This run uses the IHP SG13G2 PDK with a modified .lib file. The gates' delay, capacitance and power values were changed, so the results differ from those of the original IHP SG13G2. The other PDK files (.lef, .gds, wire RC) are unchanged.

### config.mk
export PLATFORM = ihp-sg13g2
export DESIGN_NAME = fft_mag_arbiter
export DESIGN_NICKNAME = d
export VERILOG_FILES = /design/src/rtl/fft_mag_arbiter.sv
export SDC_FILE = /design/constraint.sdc
export NUM_CORES = 2
export LEC_CHECK = 0
export BUFFER_PORTS_ARGS = -buffer_cell sg13g2_buf_2
export CAP_MARGIN = 20
export CORE_MARGIN = 24
export CORE_UTILIZATION = 50
export CTS_CLUSTER_DIAMETER = 120
export CTS_CLUSTER_SIZE = 7
export DETAILED_ROUTE_END_ITERATION = 16
export LIB_FILES = /design/modified/sg13g2_stdcell_typ_1p20V_25C.lib
export PLACE_DENSITY = 0.73
export SLEW_MARGIN = 0
export SYNTH_ARGS = -nofsm -noshare
export SYNTH_HDL_FRONTEND = slang
export SYNTH_SLANG_ARGS = --single-unit
### constraint.sdc
create_clock -name clk -period 10.05 [get_ports clk]
set_input_delay 1.005 -clock clk [delete_from_list [all_inputs] [get_ports clk]]
set_output_delay 1.005 -clock clk [all_outputs]
set_load 0.1 [all_outputs]
### src/rtl/fft_mag_arbiter.sv
// fft_mag_arbiter
//
// Shares one pipelined square-root unit between the red and IR FFT output
// streams. Each accepted complex bin is squared and summed (re^2 + im^2) over
// two registered stages. The result is then issued to the sqrt unit, and a
// {chan, bin, last} tag is queued. Every root that comes back pops one tag,
// so the unit may have any latency as long as it returns results in order.
//
// Optional feature macro: MAG_HALF_SPECTRUM_EN
//   defined   - bins >= FFT_LEN/2 are accepted and counted but never issued;
//               mag_last marks bin FFT_LEN/2-1.
//   undefined - every bin is issued; mag_last marks bin FFT_LEN-1.
//
// Ports
//   clk, reset_n           clock, asynchronous active-low reset
//   red_valid/sop/data     red FFT bin: data[35:18] signed re, [17:0] signed im
//   ir_valid/sop/data      IR FFT bin, same format
//   red_ready, ir_ready    combinational accept strobes (valid & ready)
//   sqrt_start             radicand valid to the sqrt unit
//   sqrt_radicand          45-bit unsigned re^2 + im^2
//   sqrt_valid, sqrt_root  returned root from the sqrt unit
//   mag_valid              single-cycle tagged magnitude strobe
//   mag_data               root, zero-extended to 24 bits
//   mag_chan               0 = red, 1 = IR
//   mag_bin                bin index of the magnitude
//   mag_last               final forwarded bin of a frame
//   tag_err                sticky: a root arrived while no tag was queued

module fft_mag_arbiter #(
  parameter int unsigned FFT_LEN   = 1024,
  parameter int unsigned TAG_DEPTH = 32
) (
  input  logic        clk,
  input  logic        reset_n,

  input  logic        red_valid,
  input  logic        red_sop,
  input  logic [35:0] red_data,
  output logic        red_ready,

  input  logic        ir_valid,
  input  logic        ir_sop,
  input  logic [35:0] ir_data,
  output logic        ir_ready,

  output logic        sqrt_start,
  output logic [44:0] sqrt_radicand,
  input  logic        sqrt_valid,
  input  logic [22:0] sqrt_root,

  output logic        mag_valid,
  output logic [23:0] mag_data,
  output logic        mag_chan,
  output logic [9:0]  mag_bin,
  output logic        mag_last,
  output logic        tag_err
);

  localparam int unsigned BinW = 10;
  // Tag layout: {chan, bin, last}
  localparam int unsigned TagW = BinW + 2;
  localparam int unsigned PtrW = (TAG_DEPTH > 1) ? $clog2(TAG_DEPTH) : 1;
  // One spare bit so occupancy plus the two in-flight stages never wraps.
  localparam int unsigned LvlW = $clog2(TAG_DEPTH + 1) + 1;

  localparam logic [BinW-1:0] BinOne  = BinW'(1);
  localparam logic [BinW-1:0] BinMax  = BinW'(FFT_LEN - 1);
`ifdef MAG_HALF_SPECTRUM_EN
  localparam logic [BinW-1:0] HalfLen = BinW'(FFT_LEN / 2);
  localparam logic [BinW-1:0] LastBin = BinW'(FFT_LEN / 2 - 1);
`else
  localparam logic [BinW-1:0] LastBin = BinMax;
`endif
  localparam logic [LvlW-1:0] LvlOne  = LvlW'(1);
  localparam logic [LvlW-1:0] StopLvl = LvlW'(TAG_DEPTH - 3);
  localparam logic [PtrW-1:0] PtrOne  = PtrW'(1);
  localparam logic [PtrW-1:0] PtrMax  = PtrW'(TAG_DEPTH - 1);

  // ---------------------------------------------------------------------------
  // State
  // ---------------------------------------------------------------------------
  logic                   last_ir_q;   // 1 when IR was the most recent grant
  logic [BinW-1:0]        red_cnt_q, red_cnt_d;
  logic [BinW-1:0]        ir_cnt_q, ir_cnt_d;

  logic                   s1_valid_q;
  logic [35:0]            s1_re_sq_q, s1_im_sq_q;
  logic [TagW-1:0]        s1_tag_q;

  logic                   s2_valid_q;
  logic [36:0]            s2_sum_q;
  logic [TagW-1:0]        s2_tag_q;

  logic [TagW-1:0]        tag_mem [TAG_DEPTH];
  logic [PtrW-1:0]        wr_ptr_q, rd_ptr_q;
  logic [LvlW-1:0]        occ_q, occ_d;

  logic                   mag_valid_q;
  logic [23:0]            mag_data_q;
  logic                   mag_chan_q;
  logic [BinW-1:0]        mag_bin_q;
  logic                   mag_last_q;
  logic                   tag_err_q;

  // ---------------------------------------------------------------------------
  // Arbitration and flow control
  // ---------------------------------------------------------------------------
  logic [LvlW-1:0] level;
  logic            room;
  logic            grant_red, grant_ir;

  always_comb begin
    // Entries in stages 1 and 2 will each claim a tag slot, so count them now.
    level     = occ_q + LvlW'(s1_valid_q) + LvlW'(s2_valid_q);
    // Ready is forced low while reset is held, not just after the next edge.
    room      = reset_n && (level < StopLvl);
    grant_red = red_valid && (!ir_valid || last_ir_q);
    grant_ir  = ir_valid && (!red_valid || !last_ir_q);
  end

  assign red_ready = room & grant_red;
  assign ir_ready  = room & grant_ir;

  // ---------------------------------------------------------------------------
  // Accept, bin tagging and squaring
  // ---------------------------------------------------------------------------
  logic               acc_red, acc_ir, acc_any, acc_issue;
  logic               acc_sop;
  logic [35:0]        acc_data;
  logic [BinW-1:0]    cur_cnt, next_cnt, acc_bin;
  logic signed [17:0] acc_re, acc_im;
  logic signed [35:0] re_ext, im_ext, re_sq, im_sq;

  always_comb begin
    acc_red  = red_valid & red_ready;
    acc_ir   = ir_valid & ir_ready;
    acc_any  = acc_red | acc_ir;

    acc_sop  = acc_ir ? ir_sop : red_sop;
    acc_data = acc_ir ? ir_data : red_data;
    cur_cnt  = acc_ir ? ir_cnt_q : red_cnt_q;

    // sop restarts the frame even mid-count: this bin is 0, the next is 1.
    acc_bin  = acc_sop ? '0 : cur_cnt;
    if (acc_sop) begin
      next_cnt = BinOne;
    end else if (cur_cnt == BinMax) begin
      next_cnt = '0;
    end else begin
      next_cnt = cur_cnt + BinOne;
    end

    red_cnt_d = acc_red ? next_cnt : red_cnt_q;
    ir_cnt_d  = acc_ir ? next_cnt : ir_cnt_q;

`ifdef MAG_HALF_SPECTRUM_EN
    // Upper-half bins are counted but produce no radicand, tag or output.
    acc_issue = acc_any && (acc_bin < HalfLen);
`else
    acc_issue = acc_any;
`endif

    acc_re = acc_data[35:18];
    acc_im = acc_data[17:0];
    // Widen before multiplying so the full signed 36-bit product is kept.
    re_ext = 36'(acc_re);
    im_ext = 36'(acc_im);
    re_sq  = re_ext * re_ext;
    im_sq  = im_ext * im_ext;
  end

  always_ff @(posedge clk or negedge reset_n) begin
    if (!reset_n) begin
      last_ir_q <= 1'b1;  // makes red the first winner of a tie
      red_cnt_q <= '0;
      ir_cnt_q  <= '0;
    end else begin
      if (acc_any) begin
        last_ir_q <= acc_ir;
      end
      red_cnt_q <= red_cnt_d;
      ir_cnt_q  <= ir_cnt_d;
    end
  end

  // ---------------------------------------------------------------------------
  // Stage 1: squares; stage 2: sum driven straight to the sqrt unit
  // ---------------------------------------------------------------------------
  always_ff @(posedge clk or negedge reset_n) begin
    if (!reset_n) begin
      s1_valid_q <= 1'b0;
      s1_re_sq_q <= '0;
      s1_im_sq_q <= '0;
      s1_tag_q   <= '0;
      s2_valid_q <= 1'b0;
      s2_sum_q   <= '0;
      s2_tag_q   <= '0;
    end else begin
      s1_valid_q <= acc_issue;
      if (acc_issue) begin
        // Squares are never negative, so they can be kept as unsigned.
        s1_re_sq_q <= re_sq;
        s1_im_sq_q <= im_sq;
        s1_tag_q   <= {acc_ir, acc_bin, (acc_bin == LastBin)};
      end
      s2_valid_q <= s1_valid_q;
      if (s1_valid_q) begin
        // Largest sum is 2^35, so 37 bits cannot overflow.
        s2_sum_q <= {1'b0, s1_re_sq_q} + {1'b0, s1_im_sq_q};
        s2_tag_q <= s1_tag_q;
      end
    end
  end

  assign sqrt_start    = s2_valid_q;
  assign sqrt_radicand = {8'b0, s2_sum_q};

  // ---------------------------------------------------------------------------
  // Tag FIFO: pushed on issue, popped on every returned root
  // ---------------------------------------------------------------------------
  logic            push, pop, underflow;
  logic [TagW-1:0] rd_tag;

  always_comb begin
    push      = s2_valid_q;
    pop       = sqrt_valid && (occ_q != '0);
    underflow = sqrt_valid && (occ_q == '0);
    case ({push, pop})
      2'b10:   occ_d = occ_q + LvlOne;
      2'b01:   occ_d = occ_q - LvlOne;
      default: occ_d = occ_q;
    endcase
  end

  assign rd_tag = tag_mem[rd_ptr_q];

  // Storage needs no reset; occupancy alone decides which entries are live.
  always_ff @(posedge clk) begin
    if (push) begin
      tag_mem[wr_ptr_q] <= s2_tag_q;
    end
  end

  always_ff @(posedge clk or negedge reset_n) begin
    if (!reset_n) begin
      wr_ptr_q <= '0;
      rd_ptr_q <= '0;
      occ_q    <= '0;
    end else begin
      if (push) begin
        wr_ptr_q <= (wr_ptr_q == PtrMax) ? '0 : wr_ptr_q + PtrOne;
      end
      if (pop) begin
        rd_ptr_q <= (rd_ptr_q == PtrMax) ? '0 : rd_ptr_q + PtrOne;
      end
      occ_q <= occ_d;
    end
  end

  // ---------------------------------------------------------------------------
  // Tagged magnitude output
  // ---------------------------------------------------------------------------
  always_ff @(posedge clk or negedge reset_n) begin
    if (!reset_n) begin
      mag_valid_q <= 1'b0;
      mag_data_q  <= '0;
      mag_chan_q  <= 1'b0;
      mag_bin_q   <= '0;
      mag_last_q  <= 1'b0;
      tag_err_q   <= 1'b0;
    end else begin
      mag_valid_q <= pop;
      if (pop) begin
        mag_data_q <= {1'b0, sqrt_root};
        mag_chan_q <= rd_tag[TagW-1];
        mag_bin_q  <= rd_tag[TagW-2:1];
        mag_last_q <= rd_tag[0];
      end
      // A root with no queued tag is dropped and flagged until reset.
      if (underflow) begin
        tag_err_q <= 1'b1;
      end
    end
  end

  assign mag_valid = mag_valid_q;
  assign mag_data  = mag_data_q;
  assign mag_chan  = mag_chan_q;
  assign mag_bin   = mag_bin_q;
  assign mag_last  = mag_last_q;
  assign tag_err   = tag_err_q;

endmodule
### ihp-sg13g2_excerpts/config.mk
# From ihp-sg13g2/config.mk (excerpt)
# The design's config.mk overrides what is set with ?=.
export DONT_USE_CELLS += \
sg13g2_lgcp_1 \
sg13g2_sighold \
sg13g2_slgcp_1 \
sg13g2_dfrbp_2
export CORE_MARGIN ?= 17.5
export PLACE_DENSITY ?= 0.65
export MIN_ROUTING_LAYER    ?= Metal2
export MAX_ROUTING_LAYER    ?= Metal5
### ihp-sg13g2_excerpts/tech.lef
# From ihp-sg13g2/lef/sg13g2_tech.lef (excerpt)
LAYER Metal2
  TYPE ROUTING ;
  DIRECTION VERTICAL ;
  PITCH 0.48 ;
  WIDTH 0.20 ;
END Metal2
LAYER Metal3
  TYPE ROUTING ;
  DIRECTION HORIZONTAL ;
  PITCH 0.42 ;
  WIDTH 0.20 ;
END Metal3
LAYER Metal4
  TYPE ROUTING ;
  DIRECTION VERTICAL ;
  PITCH 0.48 ;
  WIDTH 0.20 ;
END Metal4
LAYER Metal5
  TYPE ROUTING ;
  DIRECTION HORIZONTAL ;
  PITCH 0.42 ;
  WIDTH 0.20 ;
END Metal5
# From ihp-sg13g2/lef/sg13g2_stdcell.lef (excerpt)
SITE CoreSite
  CLASS CORE ;
  SIZE 0.48 BY 3.78 ;
END CoreSite
### ihp-sg13g2_excerpts/setRC.tcl
# From ihp-sg13g2/setRC.tcl (excerpt)
# Resistance in kohm and capacitance in pF, per um of wire. Final timing uses extracted values instead.
set_layer_rc -layer Metal2 -resistance 2.53519E-03 -capacitance 1.69121E-04
set_layer_rc -layer Metal3 -resistance 1.54329E-03 -capacitance 1.82832E-04
set_layer_rc -layer Metal4 -resistance 6.31424E-04 -capacitance 1.66454E-04
set_layer_rc -layer Metal5 -resistance 6.84051E-04 -capacitance 8.57431E-05
set_wire_rc -signal -resistance 2.07259E-03 -capacitance 1.73072E-04
set_wire_rc -clock -resistance 2.48603E-03 -capacitance 1.44812E-04
### ihp-sg13g2_excerpts/modified/cells.lib
/* Modified .lib (not the original IHP SG13G2 values) */
/* An excerpt, not the whole library; the values are the modified ones that the flow read. Cells:
   for some kinds of gate, the type with the most total area after synthesis. Some cells of the
   worst setup path after synthesis are included. Delay tables are given for some arcs of that path,
   cut to the rows and columns near its slews and loads. Of an arc's conditions, only those that set
   its delay on the path are kept. The other tables are samples, cut to their first index points.
   Everything else is left out. */
/* /design/modified/sg13g2_stdcell_typ_1p20V_25C.lib (modified) */
library (sg13g2_stdcell_typ_1p20V_25C) {
  delay_model : table_lookup;
  capacitive_load_unit (1,pf);
  leakage_power_unit : "1pW";
  time_unit : "1ns";
  voltage_unit : "1V";
  nom_voltage : 1.2;
  power_lut_template (POWER_7x7ds1) {
    variable_1 : input_transition_time;
    variable_2 : total_output_net_capacitance;
  }
  lu_table_template (TIMING_DELAY_7x7ds1) {
    variable_1 : input_net_transition;
    variable_2 : total_output_net_capacitance;
  }
  power_lut_template (passive_POWER_7x1ds1) {
    variable_1 : input_transition_time;
  }
  cell (sg13g2_a21oi_1) {
    area : 9.072;
    cell_leakage_power : 161.413;
    pin (Y) {
      direction : "output";
      function : "!((A1*A2)+B1)";
      timing () {
        related_pin : "A2";
        timing_sense : negative_unate;
        timing_type : combinational;
        cell_fall (TIMING_DELAY_7x7ds1) {
          index_1 ("0.174, 0.3294");
          index_2 ("0.001, 0.0234");
          values ( \
            "0.076823, 0.174655", \
            "0.0989402, 0.219456" \
          );
        }
      }
    }
    pin (A1) {
      direction : "input";
      capacitance : 0.00319476;
    }
    pin (A2) {
      direction : "input";
      capacitance : 0.00323246;
    }
    pin (B1) {
      direction : "input";
      capacitance : 0.00305099;
    }
  }
  cell (sg13g2_a221oi_1) {
    area : 14.5152;
    pin (Y) {
      direction : "output";
      function : "!((A1*A2)+(B1*B2)+C1)";
      timing () {
        related_pin : "C1";
        timing_sense : negative_unate;
        timing_type : combinational;
        when : "(!A1 * !A2 * B1 * !B2)";
        cell_rise (TIMING_DELAY_7x7ds1) {
          index_1 ("0.0186, 0.0966");
          index_2 ("0.001, 0.0234");
          values ( \
            "0.0511017, 0.191423", \
            "0.0749561, 0.218551" \
          );
        }
      }
    }
    pin (A1) {
      direction : "input";
      capacitance : 0.00314454;
    }
    pin (A2) {
      direction : "input";
      capacitance : 0.00318262;
    }
    pin (B1) {
      direction : "input";
      capacitance : 0.0031;
    }
    pin (B2) {
      direction : "input";
      capacitance : 0.00320183;
    }
    pin (C1) {
      direction : "input";
      capacitance : 0.00302725;
    }
  }
  cell (sg13g2_and2_1) {
    area : 9.072;
    cell_leakage_power : 302.742;
    pin (X) {
      direction : "output";
      function : "(A*B)";
      timing () {
        related_pin : "A";
        timing_sense : positive_unate;
        timing_type : combinational;
        cell_rise (TIMING_DELAY_7x7ds1) {
          index_1 ("0.0186, 0.0966, 0.174");
          index_2 ("0.001, 0.0234");
          values ( \
            "0.0689494, 0.140485", \
            "0.102427, 0.174975", \
            "0.124395, 0.197803" \
          );
        }
      }
    }
    pin (A) {
      direction : "input";
      capacitance : 0.00274596;
    }
    pin (B) {
      direction : "input";
      capacitance : 0.00273901;
    }
  }
  cell (sg13g2_buf_1) {
    area : 7.2576;
    cell_leakage_power : 260.348;
    pin (X) {
      direction : "output";
      function : "A";
    }
    pin (A) {
      direction : "input";
      capacitance : 0.00276134;
    }
  }
  cell (sg13g2_buf_8) {
    area : 23.5872;
    pin (X) {
      direction : "output";
      function : "A";
      timing () {
        related_pin : "A";
        timing_sense : positive_unate;
        timing_type : combinational;
        cell_rise (TIMING_DELAY_7x7ds1) {
          index_1 ("0.0186, 0.0966");
          index_2 ("0.001, 0.1872");
          values ( \
            "0.0564291, 0.129998", \
            "0.0946153, 0.169372" \
          );
        }
      }
    }
    pin (A) {
      direction : "input";
      capacitance : 0.0104503;
    }
  }
  cell (sg13g2_dfrbpq_1) {
    area : 48.9888;
    cell_leakage_power : 694.302;
    pin (Q) {
      direction : "output";
      function : "IQ";
      timing () {
        related_pin : "CLK";
        timing_sense : non_unate;
        timing_type : rising_edge;
        cell_rise (TIMING_DELAY_7x7ds1) {
          index_1 ("0.0186, 0.0966");
          index_2 ("0.001, 0.0234");
          values ( \
            "0.182885, 0.259221", \
            "0.226843, 0.303851" \
          );
        }
      }
    }
    pin (CLK) {
      direction : "input";
      capacitance : 0.00351749;
      internal_power () {
        rise_power (passive_POWER_7x1ds1) {
          index_1 ("0.0186, 0.0966");
          values ( \
            "0.0178958, 0.01727" \
          );
        }
      }
    }
    pin (D) {
      direction : "input";
      capacitance : 0.00180292;
    }
    pin (RESET_B) {
      direction : "input";
      capacitance : 0.00646006;
    }
    ff (IQ,IQN) {
      clear : "RESET_B'";
      clocked_on : "CLK";
      next_state : "D";
    }
  }
  cell (sg13g2_inv_1) {
    area : 5.4432;
    cell_leakage_power : 108.996;
    pin (Y) {
      direction : "output";
      function : "!(A)";
      timing () {
        related_pin : "A";
        timing_sense : negative_unate;
        timing_type : combinational;
        cell_rise (TIMING_DELAY_7x7ds1) {
          index_1 ("0.0186, 0.0966");
          index_2 ("0.001, 0.0234, 0.039");
          values ( \
            "0.0277623, 0.114611, 0.172985", \
            "0.0537751, 0.171962, 0.232662" \
          );
        }
      }
    }
    pin (A) {
      direction : "input";
      capacitance : 0.00381371;
    }
  }
  cell (sg13g2_mux2_1) {
    area : 18.144;
    cell_leakage_power : 391.679;
    pin (X) {
      direction : "output";
      function : "(!S*A0)+(S*A1)";
      timing () {
        related_pin : "A0";
        timing_sense : positive_unate;
        timing_type : combinational;
        cell_rise (TIMING_DELAY_7x7ds1) {
          index_1 ("0.0186, 0.0966, 0.174");
          index_2 ("0.001, 0.0234, 0.039");
          values ( \
            "0.0730967, 0.138437, 0.179507", \
            "0.105955, 0.171603, 0.212762", \
            "0.128315, 0.194789, 0.236081" \
          );
        }
      }
      internal_power () {
        related_pin : "S";
        rise_power (POWER_7x7ds1) {
          index_1 ("0.0186, 0.0966");
          index_2 ("0.001, 0.0234");
          values ( \
            "0.0124352, 0.0129566", \
            "0.01231, 0.012805" \
          );
        }
      }
    }
    pin (A0) {
      direction : "input";
      capacitance : 0.00322544;
    }
    pin (A1) {
      direction : "input";
      capacitance : 0.00334615;
    }
    pin (S) {
      direction : "input";
      capacitance : 0.00585836;
    }
  }
  cell (sg13g2_nand2_1) {
    area : 7.2576;
    cell_leakage_power : 147.055;
    pin (Y) {
      direction : "output";
      function : "!(A*B)";
    }
    pin (A) {
      direction : "input";
      capacitance : 0.00360741;
    }
    pin (B) {
      direction : "input";
      capacitance : 0.00372265;
    }
  }
  cell (sg13g2_nand3_1) {
    area : 9.072;
    pin (Y) {
      direction : "output";
      function : "!(A*B*C)";
      timing () {
        related_pin : "A";
        timing_sense : negative_unate;
        timing_type : combinational;
        cell_fall (TIMING_DELAY_7x7ds1) {
          index_1 ("0.0186, 0.0966");
          index_2 ("0.001, 0.0234, 0.039");
          values ( \
            "0.0364616, 0.149602, 0.226844", \
            "0.0576191, 0.180177, 0.257859" \
          );
        }
      }
    }
    pin (A) {
      direction : "input";
      capacitance : 0.00359971;
    }
    pin (B) {
      direction : "input";
      capacitance : 0.00376186;
    }
    pin (C) {
      direction : "input";
      capacitance : 0.00372396;
    }
  }
  cell (sg13g2_nor2_1) {
    area : 7.2576;
    cell_leakage_power : 97.8497;
    pin (Y) {
      direction : "output";
      function : "!(A+B)";
    }
    pin (A) {
      direction : "input";
      capacitance : 0.00380085;
    }
    pin (B) {
      direction : "input";
      capacitance : 0.00364882;
    }
  }
  cell (sg13g2_nor2_2) {
    area : 10.8864;
    pin (Y) {
      direction : "output";
      function : "!(A+B)";
      timing () {
        related_pin : "A";
        timing_sense : negative_unate;
        timing_type : combinational;
        cell_rise (TIMING_DELAY_7x7ds1) {
          index_1 ("0.0186, 0.0966");
          index_2 ("0.001, 0.0234");
          values ( \
            "0.050819, 0.137002", \
            "0.0809192, 0.176598" \
          );
        }
      }
    }
    pin (A) {
      direction : "input";
      capacitance : 0.00725415;
    }
    pin (B) {
      direction : "input";
      capacitance : 0.0070054;
    }
  }
  cell (sg13g2_o21ai_1) {
    area : 9.072;
    cell_leakage_power : 151.968;
    pin (Y) {
      direction : "output";
      function : "!((A1+A2)*B1)";
      timing () {
        related_pin : "B1";
        timing_sense : negative_unate;
        timing_type : combinational;
        when : "(!A1 * A2)";
        cell_rise (TIMING_DELAY_7x7ds1) {
          index_1 ("0.0186, 0.0966, 0.174");
          index_2 ("0.001, 0.0234");
          values ( \
            "0.0306672, 0.12152", \
            "0.0584906, 0.17229", \
            "0.0731394, 0.214636" \
          );
        }
      }
    }
    pin (A1) {
      direction : "input";
      capacitance : 0.00495618;
    }
    pin (A2) {
      direction : "input";
      capacitance : 0.00491068;
    }
    pin (B1) {
      direction : "input";
      capacitance : 0.00471816;
    }
  }
  cell (sg13g2_or2_1) {
    area : 9.072;
    cell_leakage_power : 170.045;
    pin (X) {
      direction : "output";
      function : "(A+B)";
      timing () {
        related_pin : "A";
        timing_sense : positive_unate;
        timing_type : combinational;
        cell_rise (TIMING_DELAY_7x7ds1) {
          index_1 ("0.0186, 0.0966, 0.174");
          index_2 ("0.001, 0.0234, 0.039");
          values ( \
            "0.042275, 0.0917557, 0.124331", \
            "0.0701478, 0.120021, 0.152636", \
            "0.0881227, 0.138648, 0.171232" \
          );
        }
      }
    }
    pin (A) {
      direction : "input";
      capacitance : 0.0029625;
    }
    pin (B) {
      direction : "input";
      capacitance : 0.00275654;
    }
  }
  cell (sg13g2_tiehi) {
    area : 7.2576;
    cell_leakage_power : 109.745;
    pin (L_HI) {
      direction : "output";
      function : "1";
    }
  }
  cell (sg13g2_xnor2_1) {
    area : 14.5152;
    cell_leakage_power : 463.545;
    pin (Y) {
      direction : "output";
      function : "!(A^B)";
      timing () {
        related_pin : "A";
        timing_sense : positive_unate;
        timing_type : combinational;
        when : "B";
        cell_fall (TIMING_DELAY_7x7ds1) {
          index_1 ("0.0186, 0.0966");
          index_2 ("0.001, 0.0234, 0.039");
          values ( \
            "0.0541067, 0.127642, 0.176493", \
            "0.0811178, 0.154807, 0.203771" \
          );
        }
      }
      internal_power () {
        related_pin : "B";
        rise_power (POWER_7x7ds1) {
          index_1 ("0.0186, 0.0966, 0.174");
          index_2 ("0.001, 0.0234, 0.039");
          values ( \
            "0.0129661, 0.0129122, 0.012618", \
            "0.0124165, 0.0126734, 0.012611", \
            "0.0124256, 0.0126962, 0.0126065" \
          );
        }
      }
    }
    pin (A) {
      direction : "input";
      capacitance : 0.00567801;
    }
    pin (B) {
      direction : "input";
      capacitance : 0.00513919;
    }
  }
}
The following results are with the modified .lib, not the original.
==> Use of the excerpt's cells after synthesis <==
{ "synth_cells_by_type": {"columns": ["cell", "count", "total_area_um2"], "rows": [
  ["dfrbpq_1", 590, 28903.4],
  ["xnor2_1", 917, 13310.4],
  ["mux2_1", 624, 11321.9],
  ["nand2_1", 1091, 7918.0],
  ["o21ai_1", 735, 6667.9],
  ["buf_1", 835, 6060.1],
  ["a21oi_1", 561, 5089.4],
  ["nor2_1", 558, 4049.7],
  ["nand3_1", 321, 2912.1],
  ["a221oi_1", 180, 2612.7],
  ["and2_1", 254, 2304.3],
  ["buf_8", 85, 2004.9],
  ["or2_1", 154, 1397.1],
  ["inv_1", 188, 1023.3],
  ["nor2_2", 18, 196.0],
  ["tiehi", 1, 7.3],
  ["types not in the excerpt (27)", 2040, 28056.3],
  ["all cells", 9152, 123834.9]
]} }

==> Cell delays on the worst setup path before layout <==
No wires, ideal clock.
{ "synth_path_start": {"path_type": "input to register", "input_arrival_ns": 1.0050} }
{ "synth_path_arcs": {"columns": ["cell", "arc", "edge_in_out", "input_slew_ns", "load_cap_pF", "arc_delay_ns", "out_arrival_ns"], "rows": [
  ["nand2_1", "B to Y", "rise to fall", 0.0000, 0.0030, 0.0308, 1.0358],
  ["a21oi_1", "B1 to Y", "fall to rise", 0.0223, 0.0032, 0.0496, 1.0854],
  ["buf_2", "A to X", "rise to rise", 0.0458, 0.0194, 0.0984, 1.1838],
  ["buf_4", "A to X", "rise to rise", 0.0520, 0.0465, 0.1274, 1.3112],
  ["buf_8", "A to X", "rise to rise", 0.0638, 0.0424, 0.0951, 1.4063],
  ["buf_4", "A to X", "rise to rise", 0.0366, 0.0485, 0.1206, 1.5268],
  ["buf_8", "A to X", "rise to rise", 0.0653, 0.0418, 0.0956, 1.6224],
  ["buf_8", "A to X", "rise to rise", 0.0364, 0.0385, 0.0800, 1.7024],
  ["buf_4", "A to X", "rise to rise", 0.0336, 0.0400, 0.1120, 1.8144],
  ["buf_8", "A to X", "rise to rise", 0.0572, 0.0358, 0.0892, 1.9036],
  ["nand3_1", "A to Y", "rise to fall", 0.0332, 0.0046, 0.0588, 1.9624],
  ["o21ai_1", "B1 to Y", "fall to rise", 0.0554, 0.0032, 0.0540, 2.0164],
  ["[... 17 more ...]", null, null, null, null, null, null],
  ["a21o_2", "A2 to X", "rise to rise", 0.0851, 0.0091, 0.1116, 4.2394],
  ["o21ai_1", "A2 to Y", "rise to fall", 0.0316, 0.0069, 0.0801, 4.3194],
  ["nand2_2", "A to Y", "fall to rise", 0.0746, 0.0176, 0.0532, 4.3726],
  ["a21oi_2", "A1 to Y", "rise to fall", 0.0456, 0.0048, 0.0456, 4.4182],
  ["o21ai_1", "A1 to Y", "fall to rise", 0.0337, 0.0162, 0.2096, 4.6278],
  ["a21oi_1", "A2 to Y", "rise to fall", 0.2294, 0.0073, 0.1146, 4.7423],
  ["nor2_2", "A to Y", "fall to rise", 0.0728, 0.0052, 0.0891, 4.8314],
  ["o21ai_1", "A2 to Y", "rise to fall", 0.0626, 0.0086, 0.1014, 4.9328],
  ["a221oi_1", "C1 to Y", "fall to rise", 0.0881, 0.0031, 0.0860, 5.0187],
  ["a21oi_1", "B1 to Y", "rise to fall", 0.0923, 0.0056, 0.0491, 5.0678],
  ["xnor2_1", "A to Y", "fall to fall", 0.0500, 0.0046, 0.0769, 5.1447],
  ["o21ai_1", "A2 to Y", "fall to rise", 0.0392, 0.0018, 0.0841, 5.2288]
]} }
{ "synth_capture": {"arrival_ns": 5.2288, "t_required_ns": 9.8918, "slack_ns": 4.6630} }

The following results are with the modified .lib, not the original.
==> key figures <==
Clocking
  – Max Buffers Root-to-Sink: 3
  – Worst-path clk slew: 0.03 ns
  – Hold-fix buffers, CTS: 0
  – Htree depth: 4
  – Clock net sink count: 590
  – PostCTS Resize Cnt: 0
  – Num CTS Buffers: 102
  – Clock Tree Root: buf_16
  – TritonCTS clock tree: built
  – Worst skew pair latency: 0.38 ns
  – Setup repair bufs after CTS: 0

Drt
  – Drt drc: 0
  – Drt total wl: 293000 um
  – Via count: 65400
  – Metal3 routed WL: 129000 um
  – Vias per cell: 7.01
  – Antenna Nets Post-Route: 0
  – Drt first-iter violations: 5159
  – Routed wl Metal4: 22600 um
  – DR WL/cell: 31.5 um
  – Pre-antenna DRT Iters: 5
  – Metal2 WL: 140000 um

Logic synthesis
  – Synth Register Bits: 590
  – Simple logic cell fraction of the synthesized area: 0.224
  – Prevailing post-synth register cell: dfrbpq_1
  – Post-synthesis xor/xnor area fraction: 0.152
  – Synthesized instance count: 9152
  – Post-synthesis mux area share: 0.128
  – Mapped cell area: 0.124 mm2
  – Library cells used by synthesis: 43
  – Main combinational cell family by area after synthesis: simple AND/OR/NAND/NOR gates
  – Warnings from Yosys: 1
  – Mean Syn Cell Area: 13.5 um2
  – Sequential area share after synthesis: 0.233
  – Area fraction in compound gates after synthesis: 0.156

Worst setup path
  – Crit path max fanout: 8
  – CP dominant cell by count: buf_1
  – CP max stage cell: o21ai_1
  – Crit path capture type: flop
  – CP Data Required Time: 10.26 ns
  – Setup crit start kind: flop
  – Flop-to-flop setup slack: 2.31 ns
  – CP max stage delay: 0.84 ns
  – Crit Path Category: reg2reg
  – WP data arrival: 7.95 ns

Timing
  – Unrepaired setup endpoints after global routing: false
  – Period minus WS final: 7.74 ns
  – Worst Skew: 0.0291 ns
  – Max_slew headroom: 0.509
  – Max-fanout violation count: 1
  – Final Hold Violating Endpoints: 0
  – Setup TNS: 0 ns
  – Slew at the pin closest to its max-slew limit: 1.23 ns
  – Final setup violation count: 0
  – Fin crit share: 0.770
  – Fmax: 0.129 GHz
  – Slew Limit Fails: 0

GRT
  – Vias in the first global route: 62400
  – GR Overflow Total: 0
  – First-pass GRT wire length: 442000 um
  – GRT Overall Usage: 0.122
  – Initial antenna violation count: 0
  – Largest net degree at the start of global routing: 17

Place
  – Port-buffer cells: 178
  – RePlAce Congestion: 0.549
  – DP Wirelength: 240000 um

Floorplanning
  – Core region area: 0.246 mm2
  – Num rows: 131
  – I/O pin count: 188
  – Chip width: 546 um
  – Die area: 0.298 mm2
  – Die Ht: 546 um
  – Starting Density: 0.503
  – Well tap count: 0

Cells and area
  – Area grow syn2layout: 2.16%
  – Final net count: 9416
  – Ant diodes: 0
  – Fraction of layout cells with a size suffix above 1: 0.0397

Flow run
  – Max Cap Violations: 0

Hold path
  – Type of the most critical hold path: reg2reg

Status
  – Failing checks: fanout limit
  – Status: finished with violations
worst paths after layout:
check	end	from	cells past startpoint
max in group asynchronous	s1_re_sq_q[23]	reset_n	6
worst max register to register	s1_im_sq_q[33]	s1_valid_q	40
worst min register to register	rd_ptr_q[0]	rd_ptr_q[0]	1
worst min-delay path	rd_ptr_q[0]	rd_ptr_q[0]	1
worst max-delay path	s1_im_sq_q[33]	s1_valid_q	40
min in group asynchronous	s2_tag_q[5]	reset_n	1
routing by layer:
metal,up-vias,global-route usage,share of wire
Metal5,-,0.000973,0.0048
Metal4,132,0.00728,0.077
Metal3,3297,0.196,0.44
Metal2,30400,0.294,0.48
Metal1,31600,-,-
critical path, delay by kind of cell (launching register included):
family	cells	cell delay [ns]
AOI/OAI and AO/OA	16	2.94
and+or+nand+nor	8	1.17
buffers and inverters	9	2.00
DFF	1	0.25
xor gates and xnor gates	7	1.21
cell type report:
type	instances	area [um2]
clock buffers	114	5150
clock inverters	1	7.26
fillers	14100	120000
inverters	196	1090
multi-input cells	7145	81800
flip-flops and latches	590	28900
tie cells	393	2850
repair buffers	886	6760
placed cells by master, fill, tap and decap left out, types with 31 or more instances in the layout:
cell      count
buf_16      113
nor2b_1     103
buf_1       707
and3_1       48
tiehi       384
or3_1        31
nor2_1      558
nor3_1      112
and4_1       61
nand2_1    1091
o21ai_1     735
and2_1      254
inv_1       188
nand3_1     321
buf_2       179
nand3b_1     31
a21oi_1     561
mux4_1      120
a22oi_1     185
xnor2_1     917
nand2b_1    134
dfrbpq_1    590
xor2_1      379
a21o_1      207
a221oi_1    180
or2_1       154
nand4_1     227
mux2_1      624
cells by family after synthesis:
logic type,after synthesis
simple gates,3218
compound gates,1887
buf+inv,1415
xor+xnor,1296
mux,744
flops,590
other cells,2
flip-flops by register name, summed over array words and instances, names as in the netlist, 10 cells and up:
signal,flops
s2_sum_q,37
s1_re_sq_q,34
ir_cnt_q,10
tag_mem,384
red_cnt_q,10
s2_tag_q,12
mag_bin,10
s1_im_sq_q,34
mag_data,23
s1_tag_q,12
per-stage QoR:
step	instances	setup WS, ns	hold slack, ns	util	cell area [um2]
CTS	9325	2.42	0.319	0.514	127000
floorplan	9543	4.66	0.230	-	127000
global route	9325	1.69	0.349	0.514	127000
finish	9325	2.31	0.319	0.514	127000
global placement	9210	2.49	0.307	0.493	121000
detailed placement	9210	2.44	0.311	0.493	121000
Yosys cell counts, drive strengths merged (135+ instances only):
master | instances | area share
nand3 | 321 | 0.024
xor2 | 379 | 0.044
a21o | 209 | 0.021
nand2b | 135 | 0.0099
a22oi | 185 | 0.016
or2 | 154 | 0.011
nor2 | 576 | 0.034
nand4 | 227 | 0.020
o21ai | 735 | 0.054
inv | 196 | 0.0088
and2 | 254 | 0.019
xnor2 | 917 | 0.11
a221oi | 180 | 0.021
dfrbpq | 590 | 0.23
a21oi | 578 | 0.043
mux2 | 624 | 0.091
buf | 1219 | 0.097
nand2 | 1098 | 0.065
Power is not shown: default switching activity piles up to over one toggle a cycle in this logic, so the estimate is an artifact.
